==> src/rtl/ultrasonic_ranger.sv <==
// ultrasonic_ranger: HC-SR04 trigger/echo timer producing distance in cm.
// Defining RANGE_MEDIAN3_EN reports the median of the three newest results instead of the raw one.
module ultrasonic_ranger #(
  parameter int TRIG_CYCLES   = 500,
  parameter int CYCLES_PER_CM = 2900,
  parameter int ECHO_TIMEOUT  = 1500000,
  parameter int PERIOD_CYCLES = 3000000
) (
  input  logic       clk,
  input  logic       rst_n,
  input  logic       enable,
  input  logic       echo,
  output logic       trig,
  output logic [7:0] distance,
  output logic       valid,
  output logic       timeout_err
);
  localparam logic [2:0] IDLE = 3'd0, TRIG = 3'd1, WAIT_RISE = 3'd2, MEASURE = 3'd3, DONE = 3'd4;
  localparam int PW = $clog2(PERIOD_CYCLES + 1);
  localparam int TW = $clog2(TRIG_CYCLES + 1);
  localparam int OW = $clog2(ECHO_TIMEOUT + 1);
  localparam int SW = $clog2(CYCLES_PER_CM + 1);
  if (TRIG_CYCLES + ECHO_TIMEOUT + 8 >= PERIOD_CYCLES) begin : g_bad_params
    $error("ultrasonic_ranger: measurement does not fit in one trigger period");
  end
  logic [2:0]    state_q, state_d;
  logic [PW-1:0] per_q, per_d;
  logic [TW-1:0] tcnt_q, tcnt_d;
  logic [OW-1:0] to_q, to_d;
  logic [SW-1:0] sub_q, sub_d;
  logic [7:0]    cm_q, cm_d, cm_inc, raw, distance_q, distance_d;
  logic          valid_q, valid_d, terr_q, terr_d;
  logic          s1_q, s2_q, s3_q, rise, fall, to_hit, sub_wrap, fin, tout, upd;
`ifdef RANGE_MEDIAN3_EN
  logic [1:0][7:0] hist_q, hist_d;
  function automatic logic [7:0] med3(input logic [7:0] a, input logic [7:0] b, input logic [7:0] c);
    logic [7:0] lo, hi;
    lo = a < b ? a : b;
    hi = a < b ? b : a;
    return c > hi ? hi : c < lo ? lo : c;
  endfunction
`endif
  always_comb begin
    rise = s2_q & ~s3_q;
    fall = ~s2_q & s3_q;
    to_hit = to_q == OW'(ECHO_TIMEOUT - 1);
    sub_wrap = sub_q == SW'(CYCLES_PER_CM - 1);
    cm_inc = (sub_wrap && cm_q != 8'hff) ? cm_q + 8'd1 : cm_q;
    per_d = (!enable || per_q == PW'(PERIOD_CYCLES - 1)) ? '0 : per_q + PW'(1);
    state_d = state_q;
    tcnt_d = tcnt_q;
    to_d = to_q;
    sub_d = sub_q;
    cm_d = cm_q;
    fin = 1'b0;
    tout = 1'b0;
    case (state_q)
      IDLE: begin
        state_d = (enable && per_q == '0) ? TRIG : IDLE;
        tcnt_d = '0;
      end
      TRIG: begin
        tcnt_d = tcnt_q + TW'(1);
        to_d = '0;
        state_d = tcnt_q == TW'(TRIG_CYCLES - 1) ? WAIT_RISE : TRIG;
      end
      WAIT_RISE: begin
        to_d = to_q + OW'(1);
        tout = to_hit;
        sub_d = '0;
        cm_d = '0;
        state_d = to_hit ? IDLE : rise ? MEASURE : WAIT_RISE;
      end
      MEASURE: begin
        to_d = to_q + OW'(1);
        sub_d = sub_wrap ? '0 : sub_q + SW'(1);
        cm_d = cm_inc;
        fin = fall;
        tout = to_hit & ~fall;
        state_d = fall ? DONE : to_hit ? IDLE : MEASURE;
      end
      default: state_d = IDLE;
    endcase
    if (!enable) state_d = IDLE;
    upd = (fin | tout) & enable;
    raw = tout ? 8'hff : cm_inc;
    valid_d = upd;
    terr_d = upd ? tout : terr_q;
`ifdef RANGE_MEDIAN3_EN
    hist_d = upd ? {hist_q[0], raw} : hist_q;
    distance_d = upd ? med3(hist_q[1], hist_q[0], raw) : distance_q;
`else
    distance_d = upd ? raw : distance_q;
`endif
  end
  always_ff @(posedge clk or negedge rst_n) begin
    if (!rst_n) begin
      state_q <= IDLE;
      per_q <= '0;
      tcnt_q <= '0;
      to_q <= '0;
      sub_q <= '0;
      cm_q <= '0;
      distance_q <= 8'hff;
      valid_q <= 1'b0;
      terr_q <= 1'b0;
      s1_q <= 1'b0;
      s2_q <= 1'b0;
      s3_q <= 1'b0;
`ifdef RANGE_MEDIAN3_EN
      hist_q <= '1;
`endif
    end else begin
      state_q <= state_d;
      per_q <= per_d;
      tcnt_q <= tcnt_d;
      to_q <= to_d;
      sub_q <= sub_d;
      cm_q <= cm_d;
      distance_q <= distance_d;
      valid_q <= valid_d;
      terr_q <= terr_d;
      s1_q <= echo;
      s2_q <= s1_q;
      s3_q <= s2_q;
`ifdef RANGE_MEDIAN3_EN
      hist_q <= hist_d;
`endif
    end
  end
  assign trig = state_q == TRIG;
  assign distance = distance_q;
  assign valid = valid_q;
  assign timeout_err = terr_q;
endmodule
==> config.mk <==
export PLATFORM = ihp-sg13g2
export DESIGN_NAME = ultrasonic_ranger
export DESIGN_NICKNAME = d
export VERILOG_FILES = /design/src/rtl/ultrasonic_ranger.sv
export SDC_FILE = /design/constraint.sdc
export NUM_CORES = 1
export LEC_CHECK = 0
export BUFFER_PORTS_ARGS = -buffer_cell sg13g2_buf_2
export CORE_MARGIN = 22
export CORE_UTILIZATION = 35
export CTS_BUF_LIST = sg13g2_buf_4 sg13g2_buf_8 sg13g2_buf_16
export DETAILED_ROUTE_END_ITERATION = 8
export GPL_TIMING_DRIVEN = 0
export PLACE_DENSITY_LB_ADDON = 0.3
export SETUP_SLACK_MARGIN = 0.05
export SLEW_MARGIN = 30
export SYNTH_ARGS = -nofsm -noshare
export SYNTH_HDL_FRONTEND = slang
export SYNTH_SLANG_ARGS = --single-unit
==> constraint.sdc <==
create_clock -name clk -period 1.43 [get_ports clk]
set_clock_uncertainty 0.1 [all_clocks]
set_input_delay 0.143 -clock clk [delete_from_list [all_inputs] [get_ports clk]]
set_output_delay 0.143 -clock clk [all_outputs]
set_load 0.005 [all_outputs]
# --- Word level (Yosys, flattened, before mapping) ---
# Cells that the tools add are included.
op_classes:
  n_addsub: 5
  n_mul: 0
  n_div: 0
  n_lt_le_gt_ge: 0
  eq_ne: 8
  n_shift: 0
  muxes: 18
  bitwise: 8
  reduce_logical: 10
ops:
  columns: ["op", "n"]
  rows:
  - ["$pmux 21 s2", 1]
  - ["$pmux 12 s2", 1]
  - ["$add 22x1->22 const B", 1]
  - ["$eq 22x22->1 const B", 1]
  - ["$logic_not 22->1", 1]
  - ["$mux 22", 1]
  - ["$add 21x1->21 const B", 1]
  - ["$eq 21x21->1 const B", 1]
  - ["$pmux 9 s2", 1]
  - ["$mux 8", 2]
  - ["$pmux 8 s2", 1]
  - ["$add 12x1->12 const B", 1]
  - ["$eq 12x12->1 const B", 1]
  - ["$mux 12", 1]
  - ["$pmux 3 s4", 1]
  - ["$add 9x1->9 const B", 1]
  - ["$eq 9x9->1 const B", 1]
  - ["$add 8x1->8 const B", 1]
  - ["$ne 8x8->1 const B", 1]
  - ["$eq 3x2->1 const B", 2]
  - ["$mux 2", 3]
  - ["$mux 3", 2]
  - ["$reduce_bool 2->1", 3]
  - ["$and 1x1->1", 4]
  - ["other kinds (10)", 15]
word_totals:
  register_bits: 88
  latch_bits: 0
  mem_bits_rw: 0
  romBits: 0
  inputBits: 4
  output_inout_bits: 11
  elab_cells: 61
  memories: 0

# --- Logic depth before layout (Yosys ltp) ---
# Gate-level depths: netlist of run 1.
depth:
  word_depth: 7
  depth_mapped: 8
  depth_no_buf: 6

# --- Worst setup path before layout of run 1 ---
# Ideal clock, no wire load.
synth_timing:
  path_type: "reg-to-reg"
  start: "reg sub_q[0]"
  end: "reg cm_q[6]"
  setup_ns: 0.130
  t_arrival_ns: 1.137
  required_time_ns: 1.200
  setup_slack_ns: 0.063
  path_stages_with_launch: 8
  path_buffers: 2
  synth_period_minus_slack_ns: 1.367
  path_cell_list: "dfrbpq_1 > buf_4 > nand3b_1 > or4_1 > buf_4 > nor4_1 > mux2_1 > o21ai_1"
synth_between:
  elab_chain_cells: 4
synth_rtl:
  columns: ["element", "line", "source"]
  rows:
  - ["start: declaration", "30", "logic [SW-1:0] sub_q, sub_d;"]
  - ["start signal: assignment", "118", "sub_q <= sub_d;"]
  - ["$eq 12x12->1", "47", "sub_wrap = sub_q == SW'(CYCLES_PER_CM - 1);"]
  - ["$logic_and 1x1->1", "48", "cm_inc = (sub_wrap && cm_q != 8'hff) ? cm_q + 8'd1 : cm_q;"]
  - ["$mux 8", "48", null]
  - ["$pmux 8 s2", "57", "case (state_q)"]
  - ["end signal: assignment", "119", "cm_q <= cm_d;"]
  - ["end: declaration", "31", "logic [7:0] cm_q, cm_d, cm_inc, raw, distance_q, distance_d;"]
# Every way passes these cells.
# A chain may end at the register's enable or synchronous reset.

# --- Worst setup path in the final report of run 1 ---
layout_timing:
  start: "reg sub_q[1]"
  end: "reg cm_q[5]"
# The elaborated chain is that of the path after synthesis.

==> results.json, run 1 <==
{
  "grt_pass1_vias": 4019,
  "period_share": 0.995,
  "die_h_um": 200,
  "num_rows": 41,
  "syn_area_mm2": 0.00856,
  "fmax_ghz": 0.703,
  "criticalPathCategory": "flip-flop to flip-flop",
  "synthFlopType": "dfrbpq_1",
  "status": "finished, violations left",
  "gp_congestion": 0.468,
  "utilization": 0.420,
  "htreeDepth": 4,
  "drive_gt1_frac": 0.146,
  "placement.io_buffers": 13,
  "violations": "max-fanout violations",
  "wl_metal4_um": 440,
  "maxSlewViolCount": 0,
  "metal3_usage": 0.0808,
  "antenna_found_initial": 0,
  "mappedNetlistNets": 532,
  "cts_buffer_depth": 2,
  "layout_commonest_cell": "dfrbpq_1",
  "start_kind": "flip-flop",
  "worstSkewPairLatency_ns": 0.29,
  "postSynthAreaPerCell_um2": 16.2,
  "cts_tree": "done",
  "final-setup-viol-count": 0,
  "slew_headroom": 0.879,
  "totalWireLength_um": 15300,
  "clkSinkCount": 88,
  "nFillCells": 1501,
  "ys_types": 31,
  "vdd_ir_drop_max_mv": 8.51,
  "ff2ff_setup_slack_ns": 0.007,
  "top_level_ports": 15,
  "rsz0062_at_grt": "true",
  "dpl.hpwl_um": 11100,
  "die_area_mm2": 0.0402,
  "die_w_um": 200,
  "drv_fanout": 1,
  "wl_metal2_um": 8410,
  "cp_max_fo": 8,
  "r2r-end": "cm_q[5]$_DFFE_PN0P_",
  "r2r-start": "sub_q[1]$_DFFE_PN0P_",
  "drc": 0,
  "r2r_cells": 8,
  "maxCapViolCount": 0,
  "wl_per_cell_um": 24.6,
  "nets": 620,
  "diodes": 0,
  "postSynthCellCount": 528,
  "grt_most_used_layer": "Metal2",
  "use_metal4": 0.000113,
  "cts_made_buffers": 17,
  "wl_metal3_um": 6420,
  "required_ns": 1.50,
  "seqCellArea_mm2": 0.00432,
  "dr.pass1.iters": 4,
  "multi_input_area_mm2": 0.00385,
  "yosysWarnings": 1,
  "start_util": 0.354,
  "most-common-layout-cells": "dfrbpq_1 (81), buf_1 (58), nor2_1 (51)",
  "final_hold_viol_count": 0,
  "syn_to_final_growth_pct": 18.7,
  "cts_root_buf": "buf_8",
  "critPathArrivalTime_ns": 1.49,
  "drt_iter0_markers": 171,
  "worst_slew_pin_slew_ns": 0.304,
  "power_mw": 6.10,
  "coreArea_mm2": 0.0242,
  "p_per_area_mw_per_mm2": 600,
  "vias_per_cell": 6.41,
  "n_tap_cell": 0,
  "detail-route-antenna-nets": 0,
  "grt_max_degree": 17,
  "grt_overflow": 0,
  "grt_util_all_layers": 0.0528,
  "vias": 3986,
  "clk_pin_slew_ns": 0.03,
  "gr-usage-metal2": 0.137,
  "end_kind": "flip-flop",
  "synth_seq_cells": 88,
  "grt_pass1_wl_um": 24700,
  "min_path_type": "input pin to asynchronous set/reset pin",
  "leakage_nw": 926,
  "ys_seq_area_frac": 0.504,
  "min_period_ns": 1.42
}
-- layer usage --
| metal | vias to the layer above | share of wire |
|---|---|---|
| Metal4 | 4 | 0.029 |
| Metal2 | 1817 | 0.55 |
| Metal3 | 103 | 0.42 |
| Metal5 | - | 0.0017 |
| Metal1 | 2062 | - |
-- logic make-up after synthesis --
| logic type | count (synthesis) | synth area share |
|---|---|---|
| AOI/OAI and AO/OA | 60 | 0.0701 |
| xor gates and xnor gates | 41 | 0.0695 |
| buffers and inverters | 67 | 0.0553 |
| DFF | 88 | 0.504 |
| muxes | 6 | 0.0127 |
| and+or+nand+nor | 266 | 0.289 |
-- Yosys cell counts (13+ instances only) --
cell      count  area (µm²)
dfrbpq_1     88        4310
xor2_1       28         406
nand4_1      27         294
nor4_1       14         152
inv_1        32         174
and2_1       13         118
xnor2_1      13         189
o21ai_1      30         272
nand3_1      47         426
buf_1        27         196
nand2_1      47         341
nor2_1       54         392
-- layout make-up --
class | instances | share of cell area
Multi-Input combinational cell | 373 | 0.379
Timing Repair Buffer | 73 | 0.0692
Buffer | 31 | 0.0312
Clock buffer | 17 | 0.0737
Clock inverter | 8 | 0.00428
Inverter | 32 | 0.0173
Sequential cell | 88 | 0.425
-- sequential cells by signal, summed over array words and instances, names as in the netlist --
signal and flops:
timeout_err 1, distance 8, valid 1, sub_q 12, state_q 3, cm_q 8, s3_q 1, tcnt_q 9
s2_q 1, to_q 21, s1_q 1, per_q 22
-- metrics by stage --
stage	hold slack, ns	worst slack (ns)	instances	setup TNS, ns	area [µm²]
after floorplan	0.0752	0.0634	528	0	8560
after global placement	0.0856	-0.193	541	-14.99	8680
after detailed placement	0.0850	-0.253	575	-5.19	8930
after CTS	0.0758	0.00442	610	0	9940
after global routing	0.0743	-0.0647	622	-0.529	10200
final	0.0743	0.00657	622	0	10200
-- how the worst max path moves through the flow --
stage	from	end	slack (ns)	depth (start not counted)
floorplan	sub_q[0]$_DFFE_PN0P_	cm_q[6]$_DFFE_PN0P_	0.06	7
global placement	rst_n	to_q[7]$_DFFE_PN0P_	-0.19	1
detailed placement	sub_q[0]$_DFFE_PN0P_	cm_q[6]$_DFFE_PN0P_	-0.25	8
CTS	sub_q[1]$_DFFE_PN0P_	cm_q[5]$_DFFE_PN0P_	0.004	8
global route	sub_q[1]$_DFFE_PN0P_	cm_q[5]$_DFFE_PN0P_	-0.06	8
finish	sub_q[1]$_DFFE_PN0P_	cm_q[5]$_DFFE_PN0P_	0.007	8
-- critical path, cell delays in order (launching register included) --
cell and delay, ns:
dfrbpq_1 0.19, buf_8 0.08, nand3b_1 0.15, or4_1 0.20, buf_4 0.09, buf_8 0.08
nor3_2 0.17, mux2_1 0.21, o21ai_1 0.04
-- power by group --
| group | switching, mW | internal [mW] |
|---|---|---|
| Combinational | 0.132 | 0.107 |
| Clock | 0.796 | 1.69 |
| Sequential | 0.0175 | 3.36 |
-- repair_timing --
action | CTS | global route
setup endpoints to repair | 64 | 59
gates resized for setup | 25 | 31
hold buffers | 2 | 0
endpoints found under the hold margin | 2 | 0
setup buffers | 11 | 13
pin swaps | 18 | 23
No activity file was read; power rests on OpenSTA's default activity.
==> inputs of run 2 (changes only) <==
PLACE_DENSITY_LB_ADDON = 0.15   (was 0.3)
REMOVE_ABC_BUFFERS = 1   (was default)
==> run 2 against run 1 <==
Net effect:
- the run still ends with max-fanout violations unresolved
- sequential share of layout area fell by 0.30 points
- setup slack improved by 0.079 ns
- sequential power barely moved
- cell count rose by 1.4%
- critical endpoint is now cm_q[6]$_DFFE_PN0P_
- largest power group unchanged
==> results.json, run 2 (synthesized netlist as in run 1, its figures left out) <==
{
  "status": "finished, violations left",
  "violations": "max-fanout violations",
  "antenna_found_initial": 0,
  "critPathArrivalTime_ns": 1.41,
  "vias": 3963,
  "min_path_type": "input pin to flip-flop",
  "grt_util_all_layers": 0.0536,
  "drt_iter0_markers": 228,
  "vias_per_cell": 6.28,
  "critPathBufInv": 1,
  "diodes": 0,
  "cts_tree": "done",
  "drv_fanout": 1,
  "cp_max_fo": 8,
  "p_clk_frac": 0.409,
  "largest_register_ffs": 22,
  "final_hold_viol_count": 0,
  "nets": 629,
  "swShare": 0.155,
  "cts_buffer_depth": 2,
  "hold-path-cell-count": 3,
  "layout_commonest_cell": "buf_1",
  "leakage_nw": 923,
  "grt_max_degree": 17,
  "nFillCells": 1486,
  "coreArea_mm2": 0.0242,
  "maxSlewViolCount": 0,
  "r2r-start": "sub_q[2]$_DFFE_PN0P_",
  "slew_headroom": 0.896,
  "sequentialPowerShare": 0.557,
  "end_kind": "flip-flop",
  "slowest_stage": "or4_1",
  "crit_chain": "nand3b_1 -> or4_1 -> buf_4 -> nor4_2 -> mux2_1 -> o21ai_1",
  "critical_path.top_delay_family": "simple AND/OR/NAND/NOR gates",
  "cts_made_buffers": 17,
  "start_kind": "flip-flop",
  "comb_power_share": 0.035,
  "htreeDepth": 4,
  "worst_slew_pin_slew_ns": 0.261,
  "num_rows": 41,
  "worstSkewPairLatency_ns": 0.30,
  "power_mw": 6.09,
  "hold_start": "enable",
  "die_h_um": 200,
  "switchingPower_mw": 0.945,
  "grt_overflow": 0,
  "grt_pass1_wl_um": 25000,
  "vdd_ir_drop_max_mv": 28.4,
  "clk_pin_slew_ns": 0.03,
  "wl_per_cell_um": 25.2,
  "n_tap_cell": 0,
  "most-common-layout-cells": "buf_1 (72), dfrbpq_1 (70), nor2_1 (52)",
  "p_per_area_mw_per_mm2": 592,
  "totalWireLength_um": 15900,
  "final-setup-viol-count": 0,
  "top_level_ports": 15,
  "placement.io_buffers": 14,
  "hold_path_end": "per_q[5]$_DFF_PN0_",
  "detail-route-antenna-nets": 0,
  "dr.pass1.iters": 4,
  "die_w_um": 200,
  "grt_pass1_vias": 4010,
  "syn_to_final_growth_pct": 20.1,
  "top_regs": "per_q (22), to_q (21), sub_q (12)",
  "r2r_cells": 6,
  "required_ns": 1.50,
  "rsz0062_at_grt": "true",
  "drive_gt1_frac": 0.163,
  "clkSinkCount": 88,
  "criticalPathCategory": "flip-flop to flip-flop",
  "dpl.hpwl_um": 10800,
  "gp_congestion": 0.470,
  "intPower_mw": 5.14,
  "min_period_ns": 1.34,
  "cts_root_buf": "buf_8",
  "r2r-end": "cm_q[6]$_DFFE_PN0P_",
  "regMostFlops": "per_q",
  "fmax_ghz": 0.744,
  "slowest_delay_ns": 0.22,
  "die_area_mm2": 0.0402,
  "start_util": 0.354,
  "drc": 0,
  "maxCapViolCount": 0,
  "tns_ns": 0,
  "period_share": 0.940,
  "ff2ff_setup_slack_ns": 0.09
}
==> run 2: worst max path at each step <==
| stage | start | end | cells past startpoint |
|---|---|---|---|
| after floorplan | state_q[1]$_DFF_PN0_ | distance[7]$_DFFE_PN1P_ | 6 |
| after global placement | state_q[1]$_DFF_PN0_ | distance[7]$_DFFE_PN1P_ | 6 |
| after detailed placement | state_q[2]$_DFF_PN0_ | distance[7]$_DFFE_PN1P_ | 7 |
| after CTS | state_q[2]$_DFF_PN0_ | to_q[20]$_DFFE_PN0P_ | 9 |
| after global routing | sub_q[2]$_DFFE_PN0P_ | cm_q[4]$_DFFE_PN0P_ | 6 |
| final | sub_q[2]$_DFFE_PN0P_ | cm_q[6]$_DFFE_PN0P_ | 6 |
==> run 2: worst min-delay path: stages <==
cell and delay (ns):
buf_2 0.07, buf_1 0.15, and2_1 0.10
==> run 2: layout make-up <==
type                            count  area [µm²]  share of cell area
Sequential cell                    88        4340               0.422
Multi-Input combinational cell    373        3880               0.377
Timing Repair Buffer              113        1090               0.106
Clock buffer                       17         749              0.0729
Inverter                           32         181              0.0176
Clock inverter                      8        43.5             0.00423
==> run 2: power by group through the flow <==
stage	clock [mW]	sequential [mW]	combinational [mW]
after detailed placement	0	3.41	0.159
after CTS	2.53	3.39	0.195
after global routing	2.61	3.39	0.232
final	2.49	3.39	0.210
after global placement	0	3.44	0.117
after floorplan	0	3.42	0.0575
==> run 2: repair_timing <==
item                       CTS  global route
pin swaps                   14            22
gates cloned                 0             0
gates resized for setup     45            38
hold buffers                 1             0
setup endpoints to repair   67            56
setup buffers               32            28
hold endpoints to repair     1             0
==> run 2: metrics by stage <==
| step | hold WS [ns] | util | cell area, µm² | setup WS [ns] | std cells |
|---|---|---|---|---|---|
| 2_1_floorplan | 0.0752 | - | 8260 | -0.437 | 493 |
| 4_1_cts | 0.0718 | 0.413 | 9980 | 0.0122 | 606 |
| 3_3_place_gp | 0.108 | 0.347 | 8390 | -1.34 | 507 |
| 3_5_place_dp | 0.101 | 0.360 | 8700 | -0.670 | 550 |
| 5_1_grt | 0.0847 | 0.425 | 10300 | -0.00944 | 631 |
| 6_report | 0.0935 | 0.425 | 10300 | 0.0860 | 631 |
==> run 2: routing by layer <==
layer,global-route usage,up-vias,routed length (µm)
Metal1,-,2088,-
Metal2,0.130,1813,8360
Metal3,0.0885,62,7130
Metal4,0.00113,0,438
Metal5,0,-,0
==> inputs of run 3 (changes only) <==
==> constraint.sdc (replaced) <==
create_clock -name clk -period 1.43 [get_ports clk]
set_clock_uncertainty 0.1 [all_clocks]
set_input_delay 0.286 -clock clk [delete_from_list [all_inputs] [get_ports clk]]
set_output_delay 0.286 -clock clk [all_outputs]
set_load 0.005 [all_outputs]
==> run 3 against run 2 <==
Net effect:
- the flow still finishes with violations (max-fanout violations)
- register-to-register slack about the same
- routed wire length decreased by 0.36%
- total power decreased by 0.13%
- cell count decreased by 0.16%
- setup slack got worse by 0.00063 ns
- critical path type unchanged
- critical endpoint unchanged
- largest power group unchanged
==> results.json, run 3 (synthesized netlist as in run 1, its figures left out) <==
{
  "vias": 3944,
  "num_rows": 41,
  "die_w_um": 200,
  "slew_headroom": 0.894,
  "grt_util_all_layers": 0.0543,
  "detail-route-antenna-nets": 0,
  "grt_overflow": 0,
  "regMostFlops": "per_q",
  "top_level_ports": 15,
  "min_period_ns": 1.34,
  "worstSkewPairLatency_ns": 0.30,
  "fin_area_mm2": 0.0102,
  "totalWireLength_um": 15900,
  "die_h_um": 200,
  "final-setup-viol-count": 0,
  "vias_per_cell": 6.26,
  "numPlacedInstances": 550,
  "criticalPathCategory": "flip-flop to flip-flop",
  "min_path_type": "flip-flop to flip-flop",
  "diodes": 0,
  "syn_to_final_growth_pct": 19.7,
  "drv_fanout": 1,
  "rsz0062_at_grt": "true",
  "dpl_worst_slack_ns": -0.670,
  "dr.pass1.iters": 4,
  "required_ns": 1.49,
  "grt_max_degree": 17,
  "critPathArrivalTime_ns": 1.41,
  "wl_metal3_um": 7160,
  "maxCapViolCount": 0,
  "fmax_ghz": 0.744,
  "top_regs": "per_q (22), to_q (21), sub_q (12)",
  "clkSinkCount": 88,
  "drt_iter0_markers": 223,
  "drc": 0,
  "whs_ns": 0.109,
  "wl_metal4_um": 423,
  "place_area_mm2": 0.00870,
  "cts_buffer_depth": 2,
  "status": "finished, violations left",
  "finalWorstSetupSlack_ns": 0.0853,
  "n_tap_cell": 0,
  "placement.io_buffers": 14,
  "start_kind": "flip-flop",
  "cts_root_buf": "buf_8",
  "period_share": 0.940,
  "clk_pin_slew_ns": 0.03,
  "utilization": 0.424,
  "largest_register_ffs": 22,
  "antenna_found_initial": 0,
  "worst_slew_pin_slew_ns": 0.266,
  "start_util": 0.354,
  "cp_max_fo": 8,
  "cts_made_buffers": 17,
  "die_area_mm2": 0.0402,
  "vdd_ir_drop_max_mv": 25.4,
  "p_per_area_mw_per_mm2": 593,
  "leakage_nw": 924,
  "htreeDepth": 4,
  "violations": "max-fanout violations",
  "wl_per_cell_um": 25.2,
  "nets": 628,
  "grt_pass1_wl_um": 25300,
  "grt_pass1_vias": 4043,
  "final_hold_viol_count": 0,
  "dpl.hpwl_um": 10800,
  "end_kind": "flip-flop",
  "gp_congestion": 0.470,
  "drive_gt1_frac": 0.162,
  "most-common-layout-cells": "dfrbpq_1 (71), buf_1 (71), nor2_1 (52)",
  "stdcell_count": 630,
  "cts_tree": "done",
  "maxSlewViolCount": 0,
  "coreArea_mm2": 0.0242,
  "wl_metal2_um": 8280
}
-- run 3: worst max-delay path, cell delays in order (launching register included) --
cell and delay [ns]:
dfrbpq_2 0.20, nand3b_1 0.15, or4_1 0.23, buf_4 0.11, nor4_2 0.18, mux2_1 0.22
o21ai_1 0.05
-- run 3: per-stage QoR --
step	total power [mW]	TNS (ns)
floorplan	3.48	-10.06
CTS	6.13	-0.0240
global placement	3.55	-86.48
finish	6.08	0
detailed placement	3.57	-16.15
global route	6.24	-0.0227
-- run 3: worst paths after layout --
kind	slack (ns)	end	from	depth (start not counted)
max in group asynchronous	0.35	tcnt_q[4]$_DFFE_PN0P_	rst_n	4
worst min-delay path	0.11	s2_q$_DFF_PN0_	s1_q$_DFF_PN0_	0
min in group asynchronous	0.27	to_q[2]$_DFFE_PN0P_	rst_n	2
worst max register to register	0.09	cm_q[6]$_DFFE_PN0P_	sub_q[2]$_DFFE_PN0P_	6
worst max-delay path	0.09	cm_q[6]$_DFFE_PN0P_	sub_q[2]$_DFFE_PN0P_	6
worst min register to register	0.11	s2_q$_DFF_PN0_	s1_q$_DFF_PN0_	0
-- run 3: power by group --
part	internal, mW	switching [mW]	total (mW)
clock	1.69	0.791	2.48
sequential	3.36	0.0240	3.39
combinational	0.0830	0.125	0.208
-- run 3: metal layers --
metal | track usage | part of all wire | up-vias
Metal2 | 0.132 | 0.52 | 1803
Metal4 | 0.00113 | 0.027 | 0
Metal5 | 0 | 0 | -
Metal1 | - | - | 2083
Metal3 | 0.0892 | 0.45 | 58
-- run 3: cell type report --
| type | count | area (µm²) |
|---|---|---|
| Clock inverter | 8 | 43.5 |
| Sequential cell | 88 | 4340 |
| Fill cell | 1490 | 13900 |
| Clock buffer | 17 | 749 |
| Multi-Input combinational cell | 373 | 3880 |
| Inverter | 32 | 181 |
| Timing Repair Buffer | 112 | 1050 |
-- run 3: repair_timing --
item / 4_1_cts / 5_1_grt
endpoints found under the setup margin: 67 / 54
setup buffers: 38 / 23
hold buffers: 1 / 0
gates cloned: 0 / 0
hold endpoints to repair: 1 / 0
gates resized for setup: 56 / 28
pin swaps: 15 / 22
